===== src/rtl/rr_arbiter_4.sv =====
// rr_arbiter_4 -- four-requester round-robin arbiter with a bounded hold time.
//
// A requester keeps the grant for as long as it keeps requesting, unless
// another requester is waiting and the holder has already held it for
// MAX_HOLD cycles. Every release passes through one idle cycle. The priority
// pointer then moves to the requester after the one just released.
//
// Ports:
//   clk         in   rising-edge clock
//   reset       in   asynchronous, active-high reset
//   enable      in   arbiter enable; no grant is issued while low
//   req[3:0]    in   request lines, bit i = requester i
//   grant[3:0]  out  registered one-hot grant (or all zeros)
//   grant_idx   out  registered binary index of the granted requester;
//                    holds its last value while no grant is active
//   grant_valid out  registered OR of the grant bits
module rr_arbiter_4 #(
  parameter int unsigned MAX_HOLD = 8
) (
  input  logic       clk,
  input  logic       reset,
  input  logic       enable,
  input  logic [3:0] req,
  output logic [3:0] grant,
  output logic [1:0] grant_idx,
  output logic       grant_valid
);

  typedef enum logic {
    IDLE  = 1'b0,
    GRANT = 1'b1
  } state_t;

  localparam logic [7:0] HOLD_LAST = 8'(MAX_HOLD - 1);

  state_t     state_q, state_d;
  logic [1:0] ptr_q, ptr_d;
  logic [7:0] hold_q, hold_d;
  logic [3:0] grant_q, grant_d;
  logic [1:0] grant_idx_q, grant_idx_d;
  logic       grant_valid_q, grant_valid_d;

  logic [7:0] req_rot_wide;
  logic [3:0] req_rot;
  logic [1:0] sel_off;
  logic [1:0] sel;
  logic       any_req;
  logic       other_req;
  logic       owner_req;
  logic       release_grant;

  // Rotate the requests so the pointer position is bit 0, then pick the lowest set bit.
  always_comb begin
    req_rot_wide = {req, req} >> ptr_q;
    req_rot      = req_rot_wide[3:0];
    if (req_rot[0]) begin
      sel_off = 2'd0;
    end else if (req_rot[1]) begin
      sel_off = 2'd1;
    end else if (req_rot[2]) begin
      sel_off = 2'd2;
    end else begin
      sel_off = 2'd3;
    end
    // The addition wraps modulo 4 because both operands are 2 bits wide.
    sel     = ptr_q + sel_off;
    any_req = |req;
  end

  // Release conditions for the active grant. Requests from others matter only at the hold limit.
  always_comb begin
    other_req     = |(req & ~grant_q);
    owner_req     = req[grant_idx_q];
    release_grant = !owner_req || !enable || ((hold_q == HOLD_LAST) && other_req);
  end

  // State register and all registered datapath and outputs.
  always_ff @(posedge clk or posedge reset) begin
    if (reset) begin
      state_q       <= IDLE;
      ptr_q         <= 2'd0;
      hold_q        <= 8'd0;
      grant_q       <= 4'b0000;
      grant_idx_q   <= 2'd0;
      grant_valid_q <= 1'b0;
    end else begin
      state_q       <= state_d;
      ptr_q         <= ptr_d;
      hold_q        <= hold_d;
      grant_q       <= grant_d;
      grant_idx_q   <= grant_idx_d;
      grant_valid_q <= grant_valid_d;
    end
  end

  // Next-state logic.
  always_comb begin
    state_d = state_q;
    case (state_q)
      IDLE: begin
        if (enable && any_req) begin
          state_d = GRANT;
        end else begin
          state_d = IDLE;
        end
      end
      GRANT: begin
        if (release_grant) begin
          state_d = IDLE;
        end else begin
          state_d = GRANT;
        end
      end
      default: state_d = IDLE;
    endcase
  end

  // Next values for the pointer, the hold counter and the registered outputs.
  always_comb begin
    ptr_d         = ptr_q;
    hold_d        = hold_q;
    grant_d       = grant_q;
    grant_idx_d   = grant_idx_q;
    grant_valid_d = grant_valid_q;
    case (state_q)
      IDLE: begin
        if (enable && any_req) begin
          grant_d       = 4'b0001 << sel;
          grant_idx_d   = sel;
          grant_valid_d = 1'b1;
          hold_d        = 8'd0;
        end else begin
          grant_d       = 4'b0000;
          grant_valid_d = 1'b0;
        end
      end
      GRANT: begin
        if (release_grant) begin
          grant_d       = 4'b0000;
          grant_valid_d = 1'b0;
          ptr_d         = grant_idx_q + 2'd1;
          hold_d        = 8'd0;
        end else if (hold_q != HOLD_LAST) begin
          hold_d = hold_q + 8'd1;
        end else begin
          // Saturated: the grant is held for as long as nobody else is waiting.
          hold_d = hold_q;
        end
      end
      default: begin
        ptr_d         = 2'd0;
        hold_d        = 8'd0;
        grant_d       = 4'b0000;
        grant_idx_d   = 2'd0;
        grant_valid_d = 1'b0;
      end
    endcase
  end

  assign grant       = grant_q;
  assign grant_idx   = grant_idx_q;
  assign grant_valid = grant_valid_q;

endmodule


===== config.mk =====
export PLATFORM = ihp-sg13g2
export DESIGN_NAME = rr_arbiter_4
export DESIGN_NICKNAME = d
export VERILOG_FILES = /design/src/rtl/rr_arbiter_4.sv
export SDC_FILE = /design/constraint.sdc
export NUM_CORES = 1
export LEC_CHECK = 0
export ABC_AREA = 1
export BUFFER_PORTS_ARGS = -buffer_cell sg13g2_buf_4
export CORE_MARGIN = 22
export CORE_UTILIZATION = 30
export CTS_CLUSTER_SIZE = 7
export DETAILED_ROUTE_END_ITERATION = 8
export PLACE_DENSITY = 0.57
export SLEW_MARGIN = 10
export SYNTH_ARGS = -nofsm -noshare
export SYNTH_HDL_FRONTEND = slang
export SYNTH_SLANG_ARGS = --single-unit

===== constraint.sdc =====
create_clock -name clk -period 1.26 [get_ports clk]
set_input_delay 0.315 -clock clk [delete_from_list [all_inputs] [get_ports clk]]
set_output_delay 0.315 -clock clk [all_outputs]
set_load 0.01 [all_outputs]

===== ihp-sg13g2_excerpts/config.mk =====
# From ihp-sg13g2/config.mk (excerpt)
# The design's config.mk overrides what is set with ?=.
export DONT_USE_CELLS += \
sg13g2_lgcp_1 \
sg13g2_sighold \
sg13g2_slgcp_1 \
sg13g2_dfrbp_2
export IO_PLACER_V ?= Metal2
export IO_PLACER_H ?= Metal3
export MIN_ROUTING_LAYER    ?= Metal2
export MAX_ROUTING_LAYER    ?= Metal5

===== ihp-sg13g2_excerpts/tech.lef =====
# From ihp-sg13g2/lef/sg13g2_tech.lef (excerpt)
LAYER Metal1
  TYPE ROUTING ;
  DIRECTION HORIZONTAL ;
  PITCH 0.42 ;
  WIDTH 0.16 ;
END Metal1
LAYER Metal2
  TYPE ROUTING ;
  DIRECTION VERTICAL ;
  PITCH 0.48 ;
  WIDTH 0.20 ;
END Metal2
LAYER Metal3
  TYPE ROUTING ;
  DIRECTION HORIZONTAL ;
  PITCH 0.42 ;
  WIDTH 0.20 ;
END Metal3
LAYER Metal4
  TYPE ROUTING ;
  DIRECTION VERTICAL ;
  PITCH 0.48 ;
  WIDTH 0.20 ;
END Metal4
LAYER Metal5
  TYPE ROUTING ;
  DIRECTION HORIZONTAL ;
  PITCH 0.42 ;
  WIDTH 0.20 ;
END Metal5
# From ihp-sg13g2/lef/sg13g2_stdcell.lef (excerpt)
SITE CoreSite
  CLASS CORE ;
  SIZE 0.48 BY 3.78 ;
END CoreSite

===== ihp-sg13g2_excerpts/setRC.tcl =====
# From ihp-sg13g2/setRC.tcl (excerpt)
# kohm/um and pF/um, for estimates until the routed wires are extracted.
set_layer_rc -layer Metal2 -resistance 2.53519E-03 -capacitance 1.69121E-04
set_layer_rc -layer Metal3 -resistance 1.54329E-03 -capacitance 1.82832E-04
set_layer_rc -layer Metal4 -resistance 6.31424E-04 -capacitance 1.66454E-04
set_layer_rc -layer Metal5 -resistance 6.84051E-04 -capacitance 8.57431E-05
set_wire_rc -signal -resistance 2.07259E-03 -capacitance 1.73072E-04
set_wire_rc -clock -resistance 2.48603E-03 -capacitance 1.44812E-04

===== ihp-sg13g2_excerpts/cells.lib =====
/* Excerpt of the cell library that the flow read, with its values unchanged. Cells: for some kinds
   of gate, the type with the most instances after synthesis. Some cells of the worst setup path
   after layout are included. Delay tables are given for some arcs of that path, cut to the rows and
   columns near its slews and loads. Other cells, attributes and tables are omitted. */
/* ihp-sg13g2/lib/sg13g2_stdcell_typ_1p20V_25C.lib */
library (sg13g2_stdcell_typ_1p20V_25C) {
  delay_model : table_lookup;
  capacitive_load_unit (1,pf);
  leakage_power_unit : "1pW";
  time_unit : "1ns";
  voltage_unit : "1V";
  input_threshold_pct_fall : 50;
  input_threshold_pct_rise : 50;
  nom_temperature : 25;
  nom_voltage : 1.2;
  output_threshold_pct_fall : 50;
  output_threshold_pct_rise : 50;
  slew_lower_threshold_pct_fall : 20;
  slew_lower_threshold_pct_rise : 20;
  slew_upper_threshold_pct_fall : 80;
  slew_upper_threshold_pct_rise : 80;
  operating_conditions (sg13g2_stdcell_typ_1p20V_25C) {
    process : 1;
    temperature : 25;
    voltage : 1.2;
  }
  lu_table_template (TIMING_DELAY_7x7ds1) {
    variable_1 : input_net_transition;
    variable_2 : total_output_net_capacitance;
  }
  cell (sg13g2_buf_4) {
    area : 14.5152;
    pin (X) {
      direction : "output";
      function : "A";
      timing () {
        related_pin : "A";
        timing_sense : positive_unate;
        timing_type : combinational;
        cell_fall (TIMING_DELAY_7x7ds1) {
          index_1 ("0.0186, 0.0966");
          index_2 ("0.001, 0.0936");
          values ( \
            "0.0624446, 0.126646", \
            "0.0998451, 0.165055" \
          );
        }
      }
    }
    pin (A) {
      direction : "input";
      capacitance : 0.00370215;
      rise_capacitance : 0.0038592;
      fall_capacitance : 0.00354511;
    }
  }
  cell (sg13g2_dfrbpq_1) {
    area : 48.9888;
    cell_leakage_power : 510.516;
    pin (Q) {
      direction : "output";
      function : "IQ";
      timing () {
        related_pin : "CLK";
        timing_sense : non_unate;
        timing_type : rising_edge;
        cell_rise (TIMING_DELAY_7x7ds1) {
          index_1 ("0.0186, 0.0966");
          index_2 ("0.001, 0.0234");
          values ( \
            "0.156312, 0.221556", \
            "0.193883, 0.259702" \
          );
        }
      }
    }
    pin (CLK) {
      direction : "input";
      capacitance : 0.00276968;
      rise_capacitance : 0.00296935;
      fall_capacitance : 0.00253673;
    }
    pin (D) {
      direction : "input";
      capacitance : 0.00141962;
      rise_capacitance : 0.00140953;
      fall_capacitance : 0.00142972;
    }
    pin (RESET_B) {
      direction : "input";
      capacitance : 0.00508666;
      rise_capacitance : 0.00509659;
      fall_capacitance : 0.00507838;
    }
    ff (IQ,IQN) {
      clear : "RESET_B'";
      clocked_on : "CLK";
      next_state : "D";
    }
  }
  cell (sg13g2_inv_1) {
    area : 5.4432;
    cell_leakage_power : 63.0032;
    pin (Y) {
      direction : "output";
      function : "!(A)";
    }
    pin (A) {
      direction : "input";
      capacitance : 0.00286745;
      rise_capacitance : 0.0029192;
      fall_capacitance : 0.00281571;
    }
  }
  cell (sg13g2_nand2_1) {
    area : 7.2576;
    cell_leakage_power : 81.2456;
    pin (Y) {
      direction : "output";
      function : "!(A*B)";
      timing () {
        related_pin : "B";
        timing_sense : negative_unate;
        timing_type : combinational;
        cell_fall (TIMING_DELAY_7x7ds1) {
          index_1 ("0.0186, 0.0966");
          index_2 ("0.001, 0.0234");
          values ( \
            "0.0350609, 0.128175", \
            "0.0596944, 0.16506" \
          );
        }
      }
    }
    pin (A) {
      direction : "input";
      capacitance : 0.00288593;
      rise_capacitance : 0.00292764;
      fall_capacitance : 0.00284422;
    }
    pin (B) {
      direction : "input";
      capacitance : 0.00297812;
      rise_capacitance : 0.00309603;
      fall_capacitance : 0.0028602;
    }
  }
  cell (sg13g2_nand2_2) {
    area : 10.8864;
    pin (Y) {
      direction : "output";
      function : "!(A*B)";
      timing () {
        related_pin : "A";
        timing_sense : negative_unate;
        timing_type : combinational;
        cell_fall (TIMING_DELAY_7x7ds1) {
          index_1 ("0.0186, 0.0966");
          index_2 ("0.001, 0.0468");
          values ( \
            "0.027759, 0.128487", \
            "0.0486642, 0.169885" \
          );
        }
      }
      timing () {
        related_pin : "B";
        timing_sense : negative_unate;
        timing_type : combinational;
        cell_rise (TIMING_DELAY_7x7ds1) {
          index_1 ("0.0186, 0.0966");
          index_2 ("0.001, 0.0468, 0.078");
          values ( \
            "0.0246127, 0.0903247, 0.133784", \
            "0.0487727, 0.133504, 0.17829" \
          );
        }
      }
    }
    pin (A) {
      direction : "input";
      capacitance : 0.00559162;
      rise_capacitance : 0.00568422;
      fall_capacitance : 0.00549903;
    }
    pin (B) {
      direction : "input";
      capacitance : 0.00571313;
      rise_capacitance : 0.00595231;
      fall_capacitance : 0.00547395;
    }
  }
  cell (sg13g2_nand3_1) {
    area : 9.072;
    pin (Y) {
      direction : "output";
      function : "!(A*B*C)";
      timing () {
        related_pin : "A";
        timing_sense : negative_unate;
        timing_type : combinational;
        cell_fall (TIMING_DELAY_7x7ds1) {
          index_1 ("0.0186, 0.0966");
          index_2 ("0.001, 0.0234");
          values ( \
            "0.0439296, 0.180243", \
            "0.0694206, 0.217081" \
          );
        }
      }
    }
    pin (A) {
      direction : "input";
      capacitance : 0.00287977;
      rise_capacitance : 0.00291574;
      fall_capacitance : 0.0028438;
    }
    pin (B) {
      direction : "input";
      capacitance : 0.00300949;
      rise_capacitance : 0.00311491;
      fall_capacitance : 0.00290407;
    }
    pin (C) {
      direction : "input";
      capacitance : 0.00297917;
      rise_capacitance : 0.00310025;
      fall_capacitance : 0.00285809;
    }
  }
  cell (sg13g2_nor2_1) {
    area : 7.2576;
    cell_leakage_power : 82.9235;
    pin (Y) {
      direction : "output";
      function : "!(A+B)";
      timing () {
        related_pin : "B";
        timing_sense : negative_unate;
        timing_type : combinational;
        cell_rise (TIMING_DELAY_7x7ds1) {
          index_1 ("0.0186, 0.0966, 0.174");
          index_2 ("0.001, 0.0234");
          values ( \
            "0.0354437, 0.167884", \
            "0.0583183, 0.203188", \
            "0.0706742, 0.236449" \
          );
        }
      }
    }
    pin (A) {
      direction : "input";
      capacitance : 0.00304068;
      rise_capacitance : 0.00301218;
      fall_capacitance : 0.00306918;
    }
    pin (B) {
      direction : "input";
      capacitance : 0.00291906;
      rise_capacitance : 0.00299277;
      fall_capacitance : 0.00284534;
    }
  }
  cell (sg13g2_o21ai_1) {
    area : 9.072;
    cell_leakage_power : 126.64;
    pin (Y) {
      direction : "output";
      function : "!((A1+A2)*B1)";
    }
    pin (A1) {
      direction : "input";
      capacitance : 0.00337155;
      rise_capacitance : 0.00346418;
      fall_capacitance : 0.00327892;
    }
    pin (A2) {
      direction : "input";
      capacitance : 0.0033406;
      rise_capacitance : 0.00352754;
      fall_capacitance : 0.00315366;
    }
    pin (B1) {
      direction : "input";
      capacitance : 0.00320963;
      rise_capacitance : 0.00329962;
      fall_capacitance : 0.00311964;
    }
  }
}

## Cells and area after synthesis, for the excerpt's cell types

Cells by type:

| cell type | count | total area (µm²) |
|---|---|---|
| nand2_1 | 53 | 384.7 |
| dfrbpq_1 | 18 | 881.8 |
| nor2_1 | 14 | 101.6 |
| inv_1 | 14 | 76.2 |
| nand3_1 | 13 | 117.9 |
| o21ai_1 | 7 | 63.5 |
| nand2_2 | 5 | 54.4 |
| buf_4 | 2 | 29.0 |
| other types (14) | 32 | 357.4 |
| total | 158 | 2,066.6 |

## Worst setup path after layout, arc by arc

With extracted wires. A load is pins plus wire; the timer also models wire resistance, so a delay can differ from the table's value at that load.

- Path type: register -> register
- Launch clock arrival: 0.1802 ns

Arcs:

| cell type | pins | edge in and out | input wire delay (ns) | input transition (ns) | load capacitance (pF) | cell delay (ns) | arrival at the output (ns) |
|---|---|---|---|---|---|---|---|
| dfrbpq_1 | CLK to Q | rise to rise | 0.0000 | 0.0380 | 0.0213 | 0.2247 | 0.4049 |
| nand3_1 | A to Y | rise to fall | 0.0002 | 0.0935 | 0.0130 | 0.1468 | 0.5519 |
| nor2_1 | B to Y | fall to rise | 0.0002 | 0.1332 | 0.0072 | 0.1069 | 0.6590 |
| nand2_2 | A to Y | rise to fall | 0.0001 | 0.0921 | 0.0121 | 0.0764 | 0.7355 |
| nand2b_1 | A_N to Y | fall to fall | 0.0001 | 0.0576 | 0.0068 | 0.1037 | 0.8393 |
| nand2_2 | B to Y | fall to rise | 0.0000 | 0.0535 | 0.0168 | 0.0610 | 0.9003 |
| nand2_2 | A to Y | rise to fall | 0.0002 | 0.0512 | 0.0193 | 0.0802 | 0.9806 |
| buf_4 | A to X | fall to fall | 0.0001 | 0.0718 | 0.0299 | 0.1080 | 1.0888 |
| nand3_1 | A to Y | fall to rise | 0.0002 | 0.0376 | 0.0056 | 0.0455 | 1.1344 |
| nand2_1 | B to Y | rise to fall | 0.0000 | 0.0490 | 0.0054 | 0.0638 | 1.1983 |

- Data arrival time: 1.1983 ns
- Data required time: 1.3224 ns
- Path slack: 0.1240 ns

==> results.md <==
* Status: completed
* Metal4 Routed Length at 13 um
* Total power at 2000 uW
* Ant. Diodes at 0
* Fin Setup TNS at 0 ps
* CP Class: flip-flop to flip-flop
* Synthesized Nets at 165
* Register area share after synthesis at 0.427
* Area of the mapped netlist at 2070 sq um
* GP Congestion at 0.482
* Hold crit path type: flip-flop to flip-flop
* Final core occ at 0.360
* Die Y-Extent at 127 um
* Total grt overflow at 0
* Reg2reg start: hold_q[0]
* RSZ-0062 raised after global routing: false
* Cell repeated most along the worst path: nand2_2
* Drt wl/cell at 19.5 um
* Flop pwr share at 0.537
* Tcrit/Tclk final at 0.902
* Worst-margin pin slew at 229 ps
* Worst endpoint data arrival time at 1200 ps
* TritonCTS buffer count at 5
* Leakage at 0.268 uW
* Routed vias at 1014
* PortBufs at 13
* Later-pin clock latency in the skew report at 180 ps
* Setup crit end: hold_q[3]
* VDD IR max at 6520 uV
* Share of the synthesized area in the top cell type at 0.427
* Cell variety after synth at 22
* Post-Route WL at 3560 um
* Clock transition at path regs at 40 ps
* Mean post-synth cell area at 13.1 sq um
* Initial antenna violation count at 0
* Post-Syn Instances at 158
* Synth Register Bits at 18
* Hold Buf Count CTS at 0
* Switch share at 0.303
* First-pass GRT wire length at 5680 um
* Max H-tree Level at 2
* Levels on crit path at 9
* Ys Warns at 1
* Tap Cells at 0
* Worst-path cell chain: nand3_1, nor2_1, nand2_2, nand2b_1, nand2_2, nand2_2, buf_4, nand3_1, nand2_1
* Final Setup Violations at 0
* Worst Path Required at 1320 ps
* Crit end category: flip-flop
* Max incr delay on CP at 220 ps
* Layout area overhead at 14.3%
* Worst clock skew at 2.10 ps
* Buffers & Inverters on Critical Path at 1
* Vias in the first global route at 1003
* Final ANT Viol Nets at 0
* Rel. slew slack at 0.909
* Synth area leader: dfrbpq_1
* All-Layer GR Usage at 0.0319
* Comb pwr share at 0.323
* Max clock buf depth at 2
* IO Count at 14
* Critical-path maximum fanout at 8
* CP Launch Point: hold_q[0]
* Max cap viols at 0
* Int Pwr at 1390 uW
* Slew Viols, Final at 0
* Die width at 127 um
* FF-to-FF End: hold_q[3]
* Pwr dens at 846 nW/um^2
* Tmin final at 1140 ps
* Crit path max-delay family: simple AND/OR/NAND/NOR gates
* Drt first-iter violations at 35
* FF-to-FF path depth at 9
* Kind of start point of the critical path: flip-flop
* Flop-to-flop setup slack at 120 ps
* Drt first pass iters at 4
* Post-DP HPWL at 2830 um
* WL Metal3 at 1680 um
* Routed vias/inst at 5.54
* CTS Root Cell: buf_4
* Top post-synthesis cells by area: dfrbpq_1, nand2_1, nand3_1
* Starting Density at 0.315
* CTS tree: done
* Final hold violations at 0
* Fmax at 880 MHz
* Core Rows at 21
* Core Area at 6550 sq um
* Fin nets at 190
* Wl on Metal2 at 1860 um
* DRC Markers at 0
* Share of cells above drive strength 1 at 0.158
* Sink Count at 18
* Total Die Area at 16100 sq um
* Crit-path slowest cell: dfrbpq_1
* Max-fanout violation count at 0
* Net switching power at 606 uW
* Largest net degree at the start of global routing at 9
* Clock share of power at 0.140
[worst min path at each step]
| stage | start | slack (ps) | depth (start not counted) | endpoint |
|---|---|---|---|---|
| 2_1_floorplan | hold_q[2] | 290 | 2 | hold_q[2] |
| 3_5_place_dp | hold_q[2] | 310 | 2 | hold_q[2] |
| 3_3_place_gp | grant[2] | 300 | 2 | grant[2] |
| 6_report | grant_valid | 320 | 1 | grant_valid |
| 5_1_grt | grant_valid | 340 | 1 | grant_valid |
| 4_1_cts | hold_q[2] | 320 | 2 | hold_q[2] |
[per-stage QoR]
step                      instances  hold slack, ps  instance area [sq um]  worst slack, ps
final                           183             321                   2360              124
after global placement          175             305                   2270             69.3
after global routing            183             342                   2360             37.5
after floorplan                 158             289                   2070              215
after CTS                       182             323                   2350             74.6
after detailed placement        175             312                   2270             55.2
[registers in the layout, summed over array words and instances, names as in the netlist]
| signal | count |
|---|---|
| grant | 4 |
| grant_idx | 2 |
| grant_valid | 1 |
| hold_q | 8 |
| ptr_q | 2 |
| state_q | 1 |
[power groups by stage]
stage	Sequential, uW	Clock, uW	Combinational [uW]
after floorplan	1050	0	457
after global placement	1080	0	642
after detailed placement	1080	0	645
after CTS	1070	286	652
after global routing	1100	311	723
final	1070	280	646
[area by class of cell]
cell class | instances | area [sq um]
inverters | 15 | 83.5
clock inverters | 2 | 10.9
repair buffers | 21 | 261
multi-input cells | 122 | 1050
clock buffers | 5 | 72.6
fillers | 446 | 4190
flip-flops and latches | 18 | 885
[synthesized netlist by cell type]
master,count
nand4_1,1
nor2b_1,4
a22oi_1,1
nand3_1,13
nor2_2,1
nor4_1,1
a21o_1,1
and2_1,1
nand2b_1,5
buf_8,1
xnor2_1,5
nand2_2,5
nor3_1,1
nand2_1,53
a21oi_1,6
inv_1,14
nor2_1,14
o21ai_1,7
inv_2,1
dfrbpq_1,18
xor2_1,3
buf_4,2
[per-layer routing]
layer   part of all wire  global-route usage  up-vias
Metal1                 -                   -      560
Metal3              0.47              0.0555        6
Metal5                 0                   0        -
Metal2              0.52              0.0741      448
Metal4            0.0037                   0        0
[logic make-up after synthesis]
group                     share of synthesized area
buffers and inverters                        0.0658
and+or+nand+nor                               0.383
DFF                                           0.427
xor gates and xnor gates                     0.0562
AOI/OAI and AO/OA                            0.0685
[placed cells by master (no fill, tap or decap), types with 2 or more instances in the layout]
master    netlist  layout
xor2_1          3       3
nand2_1        53      53
nand3_1        13      13
dfrbpq_2        0       2
o21ai_1         7       7
nand2b_1        5       5
nand2_2         5       5
nor2b_1         4       4
buf_4           2      20
buf_1           0       6
dfrbpq_1       18      16
a21oi_1         6       6
inv_1          14      16
nor2_1         14      14
xnor2_1         5       5
[timing repair]
| action | 4_1_cts | 5_1_grt |
|---|---|---|
| setup buffers | 0 | 1 |
| resized for setup | 0 | 2 |
| endpoints found under the setup margin | 0 | 9 |
(Power assumes the default switching activity.)
